File: config.mk
export PLATFORM = ihp-sg13g2
export DESIGN_NAME = dmem_access_ctrl
export DESIGN_NICKNAME = d
export VERILOG_FILES = /design/src/rtl/dmem_access_ctrl.sv
export SDC_FILE = /design/constraint.sdc
export NUM_CORES = 1
export LEC_CHECK = 0
export ABC_AREA = 1
export BUFFER_PORTS_ARGS = -buffer_cell sg13g2_buf_2
export CORE_UTILIZATION = 60
export CTS_BUF_LIST = sg13g2_buf_4 sg13g2_buf_8
export DETAILED_ROUTE_END_ITERATION = 10
export PLACE_DENSITY = 0.89
export SLEW_MARGIN = 40
export SYNTH_ARGS = -nofsm -noshare
export SYNTH_HDL_FRONTEND = slang
export SYNTH_SLANG_ARGS = --single-unit
File: constraint.sdc
create_clock -name clk -period 1.82 [get_ports clk]
set_clock_uncertainty 0.2 [all_clocks]
set_input_delay 0 -clock clk [delete_from_list [all_inputs] [get_ports clk]]
set_output_delay 0 -clock clk [all_outputs]
set_load 0.005 [all_outputs]
File: src/rtl/dmem_access_ctrl.sv
// RV32I load/store sequencer for a word-wide data memory without byte enables (SB/SH via read-modify-write).
// Latency: load/SW done 2 cycles after accept, SB/SH 3, plus one per ack wait cycle; requests while busy are dropped.
module dmem_access_ctrl #(
  parameter int ADDR_WIDTH = 32,
  parameter int TIMEOUT    = 255
) (
  input  logic                  clk,
  input  logic                  reset,
  input  logic                  cpu_req,
  input  logic                  cpu_we,
  input  logic [2:0]            cpu_func3,
  input  logic [ADDR_WIDTH-1:0] cpu_addr,
  input  logic [31:0]           cpu_wdata,
  output logic [31:0]           cpu_rdata,
  output logic                  cpu_done,
  output logic                  cpu_fault,
  output logic                  cpu_busy,
  output logic                  mem_req,
  output logic                  mem_we,
  output logic [ADDR_WIDTH-3:0] mem_addr,
  output logic [31:0]           mem_wdata,
  input  logic [31:0]           mem_rdata,
  input  logic                  mem_ack
);

  typedef enum logic [2:0] {
    S_IDLE,
    S_RD,
    S_WR,
    S_DONE,
    S_FAULT
  } state_t;

  localparam logic [7:0] TMO_LAST = 8'(TIMEOUT - 1);

  state_t                  state;
  state_t                  state_nxt;
  logic                    we_q;
  logic [2:0]              func3_q;
  logic [ADDR_WIDTH-1:0]   addr_q;
  logic [31:0]             wdata_q;
  logic [7:0]              tmo_cnt;
  logic                    misaligned;
  logic                    tmo_hit;
  logic [7:0]              ld_byte;
  logic [15:0]             ld_half;
  logic [31:0]             ld_data;
  logic [31:0]             st_merged;

  assign misaligned = (cpu_func3[1:0] == 2'b11) ||
                      (cpu_func3[1:0] == 2'b01 && cpu_addr[0]) ||
                      (cpu_func3[1:0] == 2'b10 && cpu_addr[1:0] != 2'b00);
  assign tmo_hit    = (tmo_cnt == TMO_LAST);

  always_comb begin
    state_nxt = state;
    case (state)
      S_IDLE: begin
        if (cpu_req) begin
          if (misaligned)                              state_nxt = S_FAULT;
          else if (cpu_we && cpu_func3[1:0] == 2'b10)  state_nxt = S_WR;
          else                                         state_nxt = S_RD;
        end
      end
      // Stores reaching RD are sub-word: the read is the first half of the RMW.
      S_RD: begin
        if (mem_ack)      state_nxt = we_q ? S_WR : S_DONE;
        else if (tmo_hit) state_nxt = S_FAULT;
      end
      S_WR: begin
        if (mem_ack)      state_nxt = S_DONE;
        else if (tmo_hit) state_nxt = S_FAULT;
      end
      default: state_nxt = S_IDLE;
    endcase
  end

  always_ff @(posedge clk) begin
    if (reset) state <= S_IDLE;
    else       state <= state_nxt;
  end

  always_comb begin
    ld_byte   = mem_rdata[{addr_q[1:0], 3'b000} +: 8];
    ld_half   = addr_q[1] ? mem_rdata[31:16] : mem_rdata[15:0];
    ld_data   = mem_rdata;
    st_merged = mem_rdata;
    case (func3_q[1:0])
      2'b00: begin
        ld_data = {{24{ld_byte[7] & ~func3_q[2]}}, ld_byte};
        st_merged[{addr_q[1:0], 3'b000} +: 8] = wdata_q[7:0];
      end
      2'b01: begin
        ld_data = {{16{ld_half[15] & ~func3_q[2]}}, ld_half};
        st_merged[{addr_q[1], 4'b0000} +: 16] = wdata_q[15:0];
      end
      default: begin
        ld_data   = mem_rdata;
        st_merged = wdata_q;
      end
    endcase
  end

  always_ff @(posedge clk) begin
    if (reset) begin
      we_q      <= 1'b0;
      func3_q   <= 3'b000;
      addr_q    <= '0;
      wdata_q   <= 32'h0;
      tmo_cnt   <= 8'h0;
      mem_wdata <= 32'h0;
      cpu_rdata <= 32'h0;
    end else begin
      case (state)
        S_IDLE: begin
          if (cpu_req) begin
            we_q      <= cpu_we;
            func3_q   <= cpu_func3;
            addr_q    <= cpu_addr;
            wdata_q   <= cpu_wdata;
            tmo_cnt   <= 8'h0;
            mem_wdata <= cpu_wdata;
          end
        end
        S_RD: begin
          if (mem_ack) begin
            if (we_q) begin
              mem_wdata <= st_merged;
              tmo_cnt   <= 8'h0;
            end else begin
              cpu_rdata <= ld_data;
            end
          end else begin
            tmo_cnt <= tmo_cnt + 8'd1;
          end
        end
        S_WR: begin
          if (!mem_ack) tmo_cnt <= tmo_cnt + 8'd1;
        end
        default: ;
      endcase
    end
  end

  assign cpu_busy  = (state != S_IDLE);
  assign mem_req   = (state == S_RD) || (state == S_WR);
  assign mem_we    = (state == S_WR);
  assign cpu_done  = (state == S_DONE) || (state == S_FAULT);
  assign cpu_fault = (state == S_FAULT);
  assign mem_addr  = addr_q[ADDR_WIDTH-1:2];

endmodule
==> run_results.csv <==
group,metric,value,unit
run_status,status,"finished, violations left",
run_status,violations,"max-fanout violations, negative setup slack",
global_route,grt_remaining_overflow,0,
setup_path,crit_type,"register to register",
sta,period_needed,1.844,ns
clocking,cts.sinks,143,
setup_path,worstPathRequired,1.81,ns
sta,drv_fanout,1,
floorplanning,dieHeight,191.3,um
logic_synthesis,netlist-cell-type-count,29,
finish,n_fill_cell,682,
sta,rsz0062_at_grt,"true",
clocking,h-tree-depth,5,
floorplanning,fp.dieW,191.3,um
place,dp_hpwl,28950,um
place,place_ws,0.1435,ns
global_route,grt_usage,16.52,%
global_route,grt_pass1_wl,68640,um
floorplanning,core_area,0.02359,mm2
setup_path,cp_max_fo,8,
finish,fin_area,0.02057,mm2
logic_synthesis,synth_xor_area_share,0.1980,%
logic_synthesis,yosysSeqAreaShare,47.79,%
route,route.detailed.drc,0,
logic_synthesis,ys_ff_latch,143,
hold_path,worstHoldStart,"cpu_addr[31]",
logic_synthesis,synthCells,1034,
finish,drive_above_1_share,19.05,%
sta,period_share,101.3,%
sta,finalSetupTns,-0.02376,ns
place,port_buffers,202,
clocking,cts_max_path_buffers,3,
global_route,grt_max_degree,17,
route,dr.pass1.iters,5,
clocking,numCtsBuffers,49,
place,post_dp_cell_area,0.01719,mm2
clocking,clk_pin_slew,0.03,ns
clocking,clk_latency,0.31,ns
sta,tightest_slew,0.3641,ns
floorplanning,io_pins,203,
logic_synthesis,synth_mux_area_share,0,%
logic_synthesis,synthesis.area,0.01466,mm2
setup_path,r2r_start,"state[1]",
sta,layout_setup_ws,-0.02376,ns
clocking,cts_tree,"built",
setup_path,crit_path_start_kind,"register",
route,final_antenna_net_count,0,
logic_synthesis,synth-simple-area-share,19.35,%
clocking,cts_root_buf,"buf_8",
floorplanning,fp.dieArea,0.03660,mm2
setup_path,crit_start,"state[1]",
place,gp_congestion,0.6001,
setup_path,critical_path.endpoint_type,"register",
power_and_ir_drop,ir_worst_vdd,18.13,mV
route,viasPerCell,6.287,
logic_synthesis,synth_warnings,1,
flow_run,drv_cap,0,
finish,antennaDiodeCount,0,
hold_path,min_path_type,"input port to register",
power_and_ir_drop,p_per_area,459.9,mW/mm2
route,dr.first_iter.drc_count,969,
finish,syn_to_final_growth,40.34,%
setup_path,crit_arrival,1.83,ns
floorplanning,start_util,62.15,%
floorplanning,num_rows,40,
sta,finalSetupViolations,1,
finish,final_cells,1580,
sta,report.final.slew_viol_count,0,
sta,hold_ws,0.08124,ns
logic_synthesis,syn_avg_cell_area,14.18,um2
logic_synthesis,synth_comb_area_leader,"compound AO/OA/AOI/OAI gates",
route,post_drt_wl_per_cell,29.78,um
sta,max_slew_margin,85.48,%
floorplanning,tap_cells,0,
sta,max_freq,542.4,MHz
place,dp_cells,1379,
logic_synthesis,synth_compound_area_share,20.97,%
global_route,antenna_found_initial,0,
power_and_ir_drop,p_leak,390.8,nW
sta,finalHoldViolCount,0,
finish,nets,1671,
route,via_count,9933,
route,wirelength,47050,um
global_route,grt_pass1_vias,9182,
-- metrics by stage --
stage	power (W)	utilization (%)
after floorplan	0.005594	-
after detailed placement	0.006019	72.87
after CTS	0.009201	86.49
after global placement	0.005971	72.84
after global routing	0.009709	87.22
final	0.009461	87.22
-- placed cells by master, fill, tap and decap left out --
master / n
a21oi_1: 175
a21oi_2: 4
a221oi_1: 8
a22oi_1: 8
and2_1: 1
buf_1: 99
buf_2: 218
buf_4: 4
buf_8: 52
dfrbpq_1: 141
dfrbpq_2: 2
dlygate4sd3_1: 121
inv_1: 100
inv_2: 4
inv_4: 2
inv_8: 1
nand2_1: 140
nand2_2: 5
nand2b_1: 7
nand2b_2: 1
nand3_1: 53
nand3b_1: 3
nand4_1: 3
nor2_1: 119
nor2_2: 7
nor2b_1: 19
nor2b_2: 1
nor3_1: 2
o21ai_1: 135
tiehi: 143
xnor2_1: 2
-- cell usage after synthesis (all sizes together) --
cell type | n | area share [%]
tiehi | 1 | 0.050
nand2b | 8 | 0.50
nand4 | 3 | 0.22
xnor2 | 2 | 0.20
a22oi | 8 | 0.59
and2 | 1 | 0.062
dfrbpq | 143 | 48
inv | 92 | 3.6
nor3 | 2 | 0.12
nand2 | 145 | 7.3
nor2 | 126 | 6.4
nand3b | 3 | 0.26
nor2b | 20 | 1.3
nand3 | 53 | 3.3
a221oi | 8 | 0.79
o21ai | 135 | 8.4
a21oi | 179 | 11
buf | 105 | 8.0
-- registers in the layout, indices dropped and copies added (netlist names) --
register / flops
func3_q: 3
tmo_cnt: 8
addr_q: 32
cpu_rdata: 32
wdata_q: 32
we_q: 1
state: 3
mem_wdata: 32
-- routing by layer --
| layer | global-route usage (%) | wire length, um |
|---|---|---|
| Metal5 | 0 | 185 |
| Metal4 | 2.431 | 5669 |
| Metal3 | 22.64 | 18330 |
| Metal2 | 43.57 | 22870 |
-- path summary, 6_finish.rpt --
| path | cells after the start | endpoint | slack [ns] |
|---|---|---|---|
| worst max-delay path | 9 | addr_q[20] | -0.02 |
| worst min-delay path | 4 | addr_q[31] | 0.08 |
| worst max register to register | 9 | addr_q[20] | -0.02 |
| worst min register to register | 2 | addr_q[27] | 0.09 |
-- cell families after synthesis --
logic type | Yosys count
and+or+nand+nor | 361
xor gates and xnor gates | 2
AOI/OAI and AO/OA | 330
buffers and inverters | 197
other | 1
DFF | 143
-- critical path, cell delays in order, from the launching register on --
cell	delay, ns
dfrbpq_2	0.23
nor2_2	0.11
inv_1	0.09
nor2_2	0.12
nand2_2	0.13
buf_4	0.13
buf_2	0.12
o21ai_1	0.15
a21oi_1	0.07
dlygate4sd3_1	0.39
-- timing repair --
action / in CTS / in global routing
hold buffers: 121 / 0
setup endpoints to repair: 0 / 20
hold endpoints to repair: 143 / 0
gates resized for setup: 0 / 19
setup buffers: 0 / 16
-- area by class of cell --
type / instances / area (um2) / share of cell area [%]
timing repair buffer: 445 / 4801 / 23.34
clock inverter: 15 / 81.65 / 0.3969
clock buffer: 49 / 1156 / 5.618
inverter: 92 / 531.6 / 2.584
multi-input combinational: 693 / 5955 / 28.95
sequential: 143 / 7009 / 34.07
tie: 143 / 1038 / 5.045
-- where the power goes --
part / switching, W / internal, W / total, W
Combinational: 0.000940 / 0.000649 / 0.00159
Clock: 0.00109 / 0.00199 / 0.00308
Sequential: 0.000144 / 0.00464 / 0.00479
No activity file was read; power rests on OpenSTA's default activity.
